[config.mk]
export PLATFORM = asap7
export DESIGN_NAME = shift_add_mult
export DESIGN_NICKNAME = d
export VERILOG_FILES = /design/src/rtl/shift_add_mult.sv
export SDC_FILE = /design/constraint.sdc
export NUM_CORES = 1
export LEC_CHECK = 0
export BUFFER_PORTS_ARGS = -buffer_cell BUFx2_ASAP7_75t_R
export CELL_PAD_IN_SITES_DETAIL_PLACEMENT = 0
export CELL_PAD_IN_SITES_GLOBAL_PLACEMENT = 1
export CORE_MARGIN = 1
export CORE_UTILIZATION = 45
export CORNER = BC
export CTS_CLUSTER_DIAMETER = 20
export DETAILED_ROUTE_END_ITERATION = 12
export PLACE_DENSITY_LB_ADDON = 0.1
export SLEW_MARGIN = 40
export SYNTH_ARGS = -nofsm -noshare
export SYNTH_HDL_FRONTEND = slang
export SYNTH_SLANG_ARGS = --single-unit
[constraint.sdc]
# times in ps, capacitances in fF
create_clock -name clk -period 230 [get_ports clk]
set_input_delay 11.5 -clock clk [delete_from_list [all_inputs] [get_ports clk]]
set_output_delay 11.5 -clock clk [all_outputs]
set_load 2 [all_outputs]
[src/rtl/shift_add_mult.sv]
// shift_add_mult: sequential radix-2 shift-and-add unsigned multiplier.
// WIDTH x WIDTH -> 2*WIDTH product, one (WIDTH+1)-bit addition per RUN cycle.
// Handshake: start is sampled while not busy, busy is high during RUN and
// done pulses for one cycle when p becomes valid.
// Optional build macro: ZERO_SKIP_EN. When defined, a zero operand bypasses
// RUN and completes with p=0 one cycle after the accepted start.
module shift_add_mult #(
  parameter int WIDTH = 4,
  parameter int CW    = 3
) (
  input  logic               clk,
  input  logic               rst,
  input  logic               start,
  input  logic [WIDTH-1:0]   a,
  input  logic [WIDTH-1:0]   b,
  output logic               busy,
  output logic               done,
  output logic [2*WIDTH-1:0] p
);

  typedef enum logic [1:0] {
    IDLE = 2'd0,
    RUN  = 2'd1,
    DONE = 2'd2
  } state_t;

  localparam logic [CW-1:0] LAST_COUNT = CW'(WIDTH - 1);

  state_t               state, state_next;
  logic [WIDTH-1:0]     a_reg, a_next;
  logic [WIDTH-1:0]     h_reg, h_next;
  logic [WIDTH-1:0]     l_reg, l_next;
  logic [CW-1:0]        count, count_next;
  logic [2*WIDTH-1:0]   p_reg, p_next;

  logic [WIDTH:0]       sum;
  logic [WIDTH-1:0]     h_shift;
  logic [WIDTH-1:0]     l_shift;
  logic                 start_ok;
  logic                 zero_skip;

  // A start is only honoured outside RUN; DONE accepts it for back-to-back use.
  assign start_ok = start && (state != RUN);

`ifdef ZERO_SKIP_EN
  // Either operand being zero makes the product trivially zero.
  assign zero_skip = (a == '0) || (b == '0);
`else
  assign zero_skip = 1'b0;
`endif

  // One shift-and-add step: add the multiplicand to the upper half when the
  // current multiplier bit is set, then shift the whole {S, L} pair right.
  always_comb begin
    sum     = {1'b0, h_reg} + (l_reg[0] ? {1'b0, a_reg} : {(WIDTH+1){1'b0}});
    h_shift = sum[WIDTH:1];
    l_shift = {sum[0], l_reg[WIDTH-1:1]};
  end

  // Next-state and datapath update; defaults hold every register.
  always_comb begin
    state_next = state;
    a_next     = a_reg;
    h_next     = h_reg;
    l_next     = l_reg;
    count_next = count;
    p_next     = p_reg;

    case (state)
      IDLE: begin
        state_next = IDLE;
      end
      RUN: begin
        h_next     = h_shift;
        l_next     = l_shift;
        count_next = count + 1'b1;
        if (count == LAST_COUNT) begin
          state_next = DONE;
          p_next     = {h_shift, l_shift};
        end
      end
      DONE: begin
        state_next = IDLE;
      end
      default: begin
        state_next = IDLE;
      end
    endcase

    if (start_ok) begin
      a_next     = a;
      l_next     = b;
      h_next     = '0;
      count_next = '0;
      if (zero_skip) begin
        state_next = DONE;
        p_next     = '0;
      end else begin
        state_next = RUN;
      end
    end
  end

  // State and datapath registers with synchronous reset.
  always_ff @(posedge clk) begin
    if (rst) begin
      state <= IDLE;
      a_reg <= '0;
      h_reg <= '0;
      l_reg <= '0;
      count <= '0;
      p_reg <= '0;
    end else begin
      state <= state_next;
      a_reg <= a_next;
      h_reg <= h_next;
      l_reg <= l_next;
      count <= count_next;
      p_reg <= p_next;
    end
  end

  assign busy = (state == RUN);
  assign done = (state == DONE);
  assign p    = p_reg;

endmodule

Word level (Yosys, flattened, before mapping). Cells that the tools add are included.

Add/subtract/negate cells: 2. Equality and inequality tests: 5. Multiplexer cells: 6. Bitwise operators: 1. Reduce and logical (&&, ||, !) cells: 5.

Operator list (number): two-way mux 4 bit (3); adder 4 x 4 -> 5 bit (1); adder 3 x 1 -> 3 bit, second input constant (1); equality test 3 x 2 -> 1 bit, second input constant (1); two-way mux 1 bit (3); != test 3 x 1 -> 1 bit, second input constant (1); OR reduction 3 bit (1); equality test 2 x 1 -> 1 bit, second input constant (1); equality test 2 bit, second input constant (1); != test 2 x 1 -> 1 bit, second input constant (1); AND reduction 2 bit (1); nonzero test 2 bit (1); OR reduction 2 bit (1); logical AND 1 bit (1); NOT 1 bit (1).

Flip-flop bits (word level): 25. Input bits: 11. Output and inout bits: 10. Logic and storage cells: 26.

Logic depth before layout (Yosys ltp). Gate-level depths: netlist of the first run.

Depth in word-level cells: 4. Mapped depth: 8. Depth with buffers taken out: 7.

Least setup slack after synthesis of the first run. No wires, ideal clock.

Kind: register to register. From: reg l_reg[0]. To: reg p_reg[5], in the netlist p[5]. Library setup time: 10.1 ps. Arrival: 192.0 ps. Path slack: 27.9 ps. Stages on the path, launching flop included: 8. Period minus slack after synthesis: 202.1 ps. Cells stage by stage: DFFHQNx1 > BUFx6f > OR3x1 > FAx1 > XNOR2x2 > XNOR2x2 > OR2x2 > OA211x2.

Word-level cells in the longest chain between the ends: 2.

RTL lines: from (decl) (RTL line 32) `logic [WIDTH-1:0] l_reg, l_next;`; from (signal assigned) (RTL line 117) `l_reg <= l_next;`; two-way mux 4 bit (RTL line 55) `sum = {1'b0, h_reg} + (l_reg[0] ? {1'b0, a_reg} : {(WIDTH+1){1'b0}});`; adder 4 x 4 -> 5 bit (RTL line 55); to (signal assigned) (RTL line 119) `p_reg <= p_next;`; to (decl) (RTL line 34) `logic [2*WIDTH-1:0] p_reg, p_next;`.

Every way passes these cells. A chain may end at the register's enable or synchronous reset.

Worst setup path after layout of the first run.
From: reg l_reg[0]. To: reg p_reg[7], in the netlist p[7].

Same word-level chain as after synthesis.

==> impl_metrics.toml, run 1 <==
[die]
initial_core_util_pct = 45.8
core-area_um2 = 38.9
dieHeight_um = 8.29
fp-row-count = 23
design.portCount = 21
dieWidth_um = 8.29
dieArea_um2 = 68.8

[layout]
regArea_um2 = 7.29
diodes = 0
largest_reg_flops = 8
fin_util_pct = 54.5
stdcell_area_um2 = 21.2
fillers = 218
layout.cells.non_filler = 204
num-nets-final = 171
multi_input_area_um2 = 9.23
area_growth_pct = 18.8
final_layout_size_suffix_gt1_share_pct = 50.0

[timing]
finalHoldViolCount = 0
tns_ps = 0
tightest_slew_ps = 62.1
max_clock_freq_mhz = 4930
layout_setup_ws_ps = 27.1
rsz0062_at_grt = "false"
slew_headroom_pct = 80.6
fin_skew_ps = 3.42
maxSlewViolCount = 0
period_share_pct = 88.2
fin_crit_ps = 203
setup_viol = 0
hold-worst-slack_ps = 1.48

[synth]
ys_warn_count = 1
ys_ff_latch = 25
synthCells = 129
synth_nets = 141
synthDistinctLibCells = 28
netlist_area_um2 = 17.8
seq_area_frac_synth_pct = 40.9
syn_avg_cell_area_um2 = 0.138

[clock_tree]
clk_path_buf_depth = 2
root_buffer = "BUFx2"
cts_htree_levels = 1
cts-buffers-inserted = 3
clk_pin_slew_worst_paths_ps = 30
clk_latency_ps = 37
cts_num_sinks = 25
cts_tree = "built"

[drt]
drtIter0Drc = 15
route.detailed.drc = 0
via_per_inst = 5.73
dr_total_vias = 1168
wl_per_cell_um = 1.46
firstDrtPassIters = 2
wirelength_um = 297
ant_nets = 0

[placed_design]
placed_area_um2 = 20.4
hpwlAfterDp_um = 221
dp_slack_ps = 27.2
dp_cells = 193
port_buffers = 20
gp_congestion = 0.474

[worst_setup_path]
path_buf_inv = 1
timing_worst_setup_path_type = "flop to flop"
endpoint_kind = "flop"
crit_chain = "OR3x1, FAx1, INVx1, OA21x2, OA21x2, OA211x2, AOI211x1"
cpMostUsedCell = "OA21x2"
crit_family = "compound AO/OA/AOI/OAI gates"
startpoint_type = "flop"
cpPeakStageDelay_ps = 49
crit_fanout = 4
critPathArrivalTime_ps = 229
crit_required_ps = 256
cpMaxStageDelayCell = "DFFHQNx1"

[global_route]
grt_pass1_vias = 1181
grtUsageTotal_pct = 5.67
grt_pass1_wl_um = 501
overflow = 0
grt_start_max_net_pins = 14

[power_and_ir_drop]
ir_worst_vdd_mv = 4.18
p_leak_nw = 13.1
p_total_mw = 0.301
p_per_area_nw_per_um2 = 14200

[outcome]
status = "complete, no violations"

[flow_run]
drv_cap = 0

[hold_path]
worstHoldPathType = "input port to flop"
[worst paths after layout]
kind	start	cells after the start	slack, ps	endpoint
setup / recovery	l_reg[0]$_SDFFE_PP0P_	7	27	p[7]$_SDFFE_PP0P_
hold / removal	b[2]	4	1	l_reg[2]$_SDFFE_PP0P_
setup reg to reg	l_reg[0]$_SDFFE_PP0P_	7	27	p[7]$_SDFFE_PP0P_
hold reg to reg	p[7]$_SDFFE_PP0P_	1	42	p[7]$_SDFFE_PP0P_
[cells by family (layout without fill, tap and decap cells)]
| group | Yosys count | count (layout) | share of synthesized area, % |
|---|---|---|---|
| AND/OR/NAND/NOR | 40 | 40 | 20.4 |
| AO/OA/AOI/OAI | 36 | 36 | 24.9 |
| flip-flops | 25 | 25 | 40.9 |
| buffers and inverters | 21 | 50 | 7.36 |
| XOR/XNOR | 5 | 5 | 4.50 |
| adder cells (fa/ha/maj) | 2 | 2 | 1.88 |
[layout by cell type (no fill, tap or decap), types with 2 or more instances in the layout]
cell / synthesis / routed
AOI21x1: 4 / 4
NAND2x1: 16 / 16
INVx1: 13 / 13
OR2x2: 5 / 5
OR3x1: 6 / 6
NOR2x1: 2 / 2
OAI21x1: 2 / 2
BUFx3: 1 / 4
AOI211x1: 5 / 5
BUFx2: 3 / 31
AND3x1: 2 / 2
OA21x2: 3 / 3
DFFHQNx1: 25 / 25
AND2x2: 4 / 4
XNOR2x2: 5 / 5
OA211x2: 20 / 20
[layer usage]
metal / vias to the layer above / share of wire (%) / wire length [um] / global-route usage [%]
M3: 34 / 45 / 135 / 11.7
M7: - / 0 / 0 / 0
M5: 0 / 4.0 / 12 / 2.31
M4: 12 / 5.4 / 16 / 1.95
M6: 0 / 0 / 0 / 0
M2: 624 / 44 / 131 / 11.7
M1: 498 / - / - / -
[worst min-delay path: stages]
cell and delay (ps):
BUFx2 11, NAND2x1 5, OA211x2 17, AOI211x1 7
[timing repair]
item,in CTS,in global routing
endpoints found under the hold margin,10,0
hold buffers,7,0
gates resized for setup,0,0
setup buffers,0,0
[power by group]
group	total [mW]	switching [mW]	leakage, nW	internal (mW)
sequential	0.179	0.00735	4.08	0.171
combinational	0.0487	0.0230	8.87	0.0257
clock	0.0735	0.0501	0.174	0.0234
[cell type report]
type,instances,area share (%)
Clock buffer,4,1.38
Inverter,15,3.37
Multi-Input combinational cell,83,43.6
Sequential cell,25,34.4
Tap cell,46,6.33
Timing Repair Buffer,31,10.9
[synth_stat cells]
master | number | area, um^2
AND2x2 | 4 | 0.350
AND3x1 | 2 | 0.175
AND3x2 | 1 | 0.102
AO21x1 | 1 | 0.0875
AO221x1 | 1 | 0.146
AOI211x1 | 5 | 0.875
AOI21x1 | 4 | 0.467
BUFx2 | 3 | 0.219
BUFx3 | 1 | 0.0875
BUFx6f | 2 | 0.292
DFFHQNx1 | 25 | 7.29
FAx1 | 1 | 0.204
INVx1 | 13 | 0.569
INVx2 | 1 | 0.0583
INVx4 | 1 | 0.0875
MAJx2 | 1 | 0.131
NAND2x1 | 16 | 1.40
NAND2x2 | 1 | 0.146
NOR2x1 | 2 | 0.175
OA211x2 | 20 | 2.33
OA21x2 | 3 | 0.306
OAI21x1 | 2 | 0.233
OR2x2 | 5 | 0.437
OR2x4 | 1 | 0.117
OR3x1 | 6 | 0.525
OR4x1 | 1 | 0.102
OR4x2 | 1 | 0.117
XNOR2x2 | 5 | 0.802
No activity file was read; power rests on OpenSTA's default activity.
==> inputs of run 2 (changes only) <==
- CORE_ASPECT_RATIO: unset -> 1.5
==> run 2 against run 1 <==
  * Critical path depth did not move
  * Worst setup slack improved by 3.1 ps
  * Global-route usage is 0.21 points lower
  * Power increased by 8.2%
  * Fmax rose by 1.5%
  * Utilization up 1.9 points
  * Sequential share of layout area decreased by 0.72 points
  * Worst hold slack better by 0.76 ps
  * Cell count increased by 4.9%
  * Routed wire length is 0.34% lower
  * Combinational power grew 0.8%
  * Critical endpoint unchanged
==> impl_metrics.toml, run 2 (synthesis results as in run 1) <==
[outcome]
status = "complete, no violations"

[worst_setup_path]
reg2reg_from = "l_reg[0]$_SDFFE_PP0P_"
crit_fanout = 3
r2r_slack_ps = 30
startpoint_type = "flop"
rr_worst_depth = 7
endpoint_kind = "flop"
reg2reg_to = "p[7]$_SDFFE_PP0P_"
critPathArrivalTime_ps = 226
timing_worst_setup_path_type = "flop to flop"
crit_required_ps = 256

[clock_tree]
cts_tree = "built"
clk_path_buf_depth = 2
cts_resized = 0
clk_pin_slew_worst_paths_ps = 32
clk_latency_ps = 37
cts_setup_buffers = 0
cts_num_sinks = 25
cts_htree_levels = 1
cts-buffers-inserted = 3
root_buffer = "BUFx2"
postCtsHoldBufs = 7

[timing]
maxSlewViolCount = 0
slew_headroom_pct = 80.7
tns_ps = 0
tightest_slew_ps = 61.6
finalHoldViolCount = 0
layout_setup_ws_ps = 30.2
setup_viol = 0
hold-worst-slack_ps = 2.24
fin_skew_ps = 3.44
fin_crit_ps = 200
max_clock_freq_mhz = 5000
period_share_pct = 86.9
rsz0062_at_grt = "false"

[die]
design.portCount = 21
dieHeight_um = 9.71
initial_core_util_pct = 46.5
dieWidth_um = 7.14
core-area_um2 = 38.4
dieArea_um2 = 69.3
fp-row-count = 28

[hold_path]
hold_end = "l_reg[1]$_SDFFE_PP0P_"
worstHoldPathType = "input port to flop"
hold_start = "b[1]"
hold_depth = 4

[drt]
drtIter0Drc = 22
highest_layer = "M5"
wl_m4_um = 18
wl_per_cell_um = 1.38
m2_length_um = 110
ant_nets = 0
wirelength_um = 296
dr_total_vias = 1206
wl_m3_um = 157
route.detailed.drc = 0
via_per_inst = 5.64
firstDrtPassIters = 2

[global_route]
grt_start_max_net_pins = 15
grtUsageTotal_pct = 5.46
grt_pass1_vias = 1134
overflow = 0
grt_pass1_wl_um = 493

[placed_design]
placed_area_um2 = 20.7
gp_congestion = 0.495
port_buffers = 20
hpwlAfterDp_um = 225
dp_slack_ps = 34.4

[flow_run]
drv_cap = 0

[layout]
num-nets-final = 171
final_layout_size_suffix_gt1_share_pct = 50.0
diodes = 0
area_growth_pct = 21.3
final_common_cell = "BUFx2"
stdcell_area_um2 = 21.6
fillers = 218
largest_reg_flops = 8
fin_util_pct = 56.4
final_cell_mix = "BUFx2, DFFHQNx1, OA211x2, NAND2x1, INVx1"

[power_and_ir_drop]
p_leak_nw = 13.3
ir_worst_vdd_mv = 5.60
p_per_area_nw_per_um2 = 15100
## run 2: worst max path at each step
stage                                     start                end  cells after the start
after floorplan           l_reg[0]$_SDFFE_PP0P_  p[5]$_SDFFE_PP0P_                      7
after global placement    l_reg[0]$_SDFFE_PP0P_  p[5]$_SDFFE_PP0P_                      6
after detailed placement  l_reg[0]$_SDFFE_PP0P_  p[5]$_SDFFE_PP0P_                      6
after CTS                 l_reg[0]$_SDFFE_PP0P_  p[7]$_SDFFE_PP0P_                      7
after global routing      l_reg[0]$_SDFFE_PP0P_  p[7]$_SDFFE_PP0P_                      7
final                     l_reg[0]$_SDFFE_PP0P_  p[7]$_SDFFE_PP0P_                      7
## run 2: per-layer routing
| metal | track usage [%] | up-vias |
|---|---|---|
| M7 | 0 | - |
| M6 | 0 | 0 |
| M5 | 2.39 | 0 |
| M4 | 1.58 | 10 |
| M3 | 11.3 | 41 |
| M2 | 11.1 | 657 |
| M1 | - | 498 |
## run 2: power by group
| part | switching, mW | leakage, nW | internal [mW] |
|---|---|---|---|
| Clock | 0.0507 | 0.359 | 0.0475 |
| Sequential | 0.00712 | 4.08 | 0.171 |
| Combinational | 0.0234 | 8.87 | 0.0257 |
| Total | 0.0812 | 13.3 | 0.244 |
## run 2: critical path, stage by stage, from the launching register on
cell and delay [ps]:
DFFHQNx1 45, OR3x1 29, FAx1 25, INVx1 17
OA21x2 20, OA21x2 17, OA211x2 23, AOI211x1 11
## run 2: final cells by class
| cell class | count | area, um^2 | share of cell area [%] |
|---|---|---|---|
| tap | 56 | 1.63 | 7.55 |
| timing repair buffer | 31 | 2.32 | 10.7 |
| clock buffer | 4 | 0.452 | 2.09 |
| inverter | 15 | 0.714 | 3.30 |
| multi-input combinational | 83 | 9.23 | 42.7 |
| sequential | 25 | 7.29 | 33.7 |
## run 2: metrics by stage
step                cells  power, mW
CTS                   214      0.327
global route          214      0.333
global placement      203      0.231
floorplan             129      0.223
finish                214      0.326
detailed placement    203      0.231
==> inputs of run 3 (changes only) <==
- clock period: 230 -> 210 ps (I/O delays scaled with it)
==> run 3 against run 2 <==
  * Critical endpoint unchanged
  * Combinational power is 15% higher
  * Via count down 0.75%
  * Worst setup slack worse by 19 ps
  * Sequential cell count did not move
  * Die area did not move
  * Final area increased by 0.74%
==> impl_metrics.toml, run 3 (synthesis results as in run 1) <==
[outcome]
status = "complete, no violations"

[timing]
max_clock_freq_mhz = 5020
period_share_pct = 94.8
setup_viol = 0
finalHoldViolCount = 0
fin_skew_ps = 2.99
layout_setup_ws_ps = 11.0
rsz0062_at_grt = "false"
tightest_slew_ps = 61.1
slew_headroom_pct = 80.9
tns_ps = 0
maxSlewViolCount = 0
fin_crit_ps = 199

[global_route]
grtUsageTotal_pct = 5.72
grt_start_max_net_pins = 14
grt_pass1_vias = 1259
grt_pass1_wl_um = 526
overflow = 0

[clock_tree]
cts_tree = "built"
cts_num_sinks = 25
cts-buffers-inserted = 3
clk_pin_slew_worst_paths_ps = 31
cts_htree_levels = 1
root_buffer = "BUFx2"
clk_latency_ps = 37
clk_path_buf_depth = 2
cts_resized = 0

[worst_setup_path]
cpPeakStageDelay_ps = 46
setup.worst_path.start = "l_reg[0]$_SDFFE_PP0P_"
critPathArrivalTime_ps = 225
cpMaxStageDelayCell = "DFFHQNx1"
r2r_slack_ps = 11
endpoint_kind = "flop"
crit_fanout = 3
startpoint_type = "flop"
reg2reg_from = "l_reg[0]$_SDFFE_PP0P_"
path_buf_inv = 1
crit_required_ps = 236
crit_family = "compound AO/OA/AOI/OAI gates"
crit_chain = "OR3x1, FAx1, INVx1, OA21x2, OA21x2, OA211x2, AOI211x1"
cpMostUsedCell = "OA21x2"
timing_worst_setup_path_type = "flop to flop"

[die]
fp-row-count = 28
dieArea_um2 = 69.3
initial_core_util_pct = 46.5
dieHeight_um = 9.71
dieWidth_um = 7.14
core-area_um2 = 38.4
design.portCount = 21

[drt]
drtIter0Drc = 35
wirelength_um = 305
dr_total_vias = 1197
wl_per_cell_um = 1.40
route.detailed.drc = 0
via_per_inst = 5.49
firstDrtPassIters = 2
ant_nets = 0

[power_and_ir_drop]
power_frac_comb_pct = 17.0
swShare_pct = 26.8
ir_worst_vdd_mv = 5.45
clkPwrFrac_pct = 24.2
pwr-share-seq_pct = 58.7
p_leak_nw = 13.4
p_per_area_nw_per_um2 = 15200
internal_power_mw = 0.243
p_sw_mw = 0.0889

[flow_run]
drv_cap = 0

[layout]
num-nets-final = 175
fillers = 219
area_growth_pct = 22.2
final_layout_size_suffix_gt1_share_pct = 51.2
largest_reg_flops = 8
diodes = 0
final_cell_mix = "BUFx2, DFFHQNx1, OA211x2, NAND2x1, INVx1"
fin_util_pct = 56.8
final_common_cell = "BUFx2"

[placed_design]
hpwlAfterDp_um = 236
gp_congestion = 0.495
dp_slack_ps = 13.2
port_buffers = 20

[hold_path]
worstHoldPathType = "input port to flop"
hold_start = "a[2]"
[run 3: repair_timing]
item	in CTS	in global routing
setup buffers	0	0
hold buffers	7	2
endpoints found under the hold margin	10	2
[run 3: area by class of cell]
cell class / count / area (um^2) / area share (%)
multi-input cells: 83 / 9.23 / 42.3
repair buffers: 35 / 2.64 / 12.1
flip-flops and latches: 25 / 7.29 / 33.4
inverters: 15 / 0.714 / 3.28
clock buffers: 4 / 0.292 / 1.34
well taps: 56 / 1.63 / 7.49
[run 3: final timing paths]
check | cells past startpoint | end
worst max-delay path | 7 | p[7]$_SDFFE_PP0P_
worst min register to register | 1 | p[7]$_SDFFE_PP0P_
worst min-delay path | 3 | a_reg[2]$_SDFFE_PP0P_
worst max register to register | 7 | p[7]$_SDFFE_PP0P_
[run 3: power by group through the flow]
stage	registers (mW)	logic, mW	clock network, mW
after CTS	0.195	0.0563	0.0814
after floorplan	0.202	0.0417	0
after detailed placement	0.202	0.0532	0
after global placement	0.202	0.0527	0
after global routing	0.196	0.0592	0.0854
final	0.195	0.0566	0.0804
[run 3: layer usage]
layer  track usage [%]  wire length [um]
M7                   0                 0
M6                   0                 0
M5                2.10                 9
M4                1.76                21
M3                12.8               167
M2                10.8               107
[run 3: per-stage QoR]
step | cells | hold WS, ps | area [um^2] | power, mW
after global placement | 205 | 29.0 | 20.8 | 0.255
after CTS | 216 | 0.0812 | 21.7 | 0.333
after detailed placement | 205 | 28.5 | 20.8 | 0.255
final | 218 | 2.51 | 21.8 | 0.332
after floorplan | 129 | 21.6 | 17.8 | 0.244
after global routing | 218 | 1.61 | 21.8 | 0.340
[run 3: tightest hold or removal path, stage by stage]
cell and delay (ps):
BUFx2 10, BUFx2 12, OA211x2 21
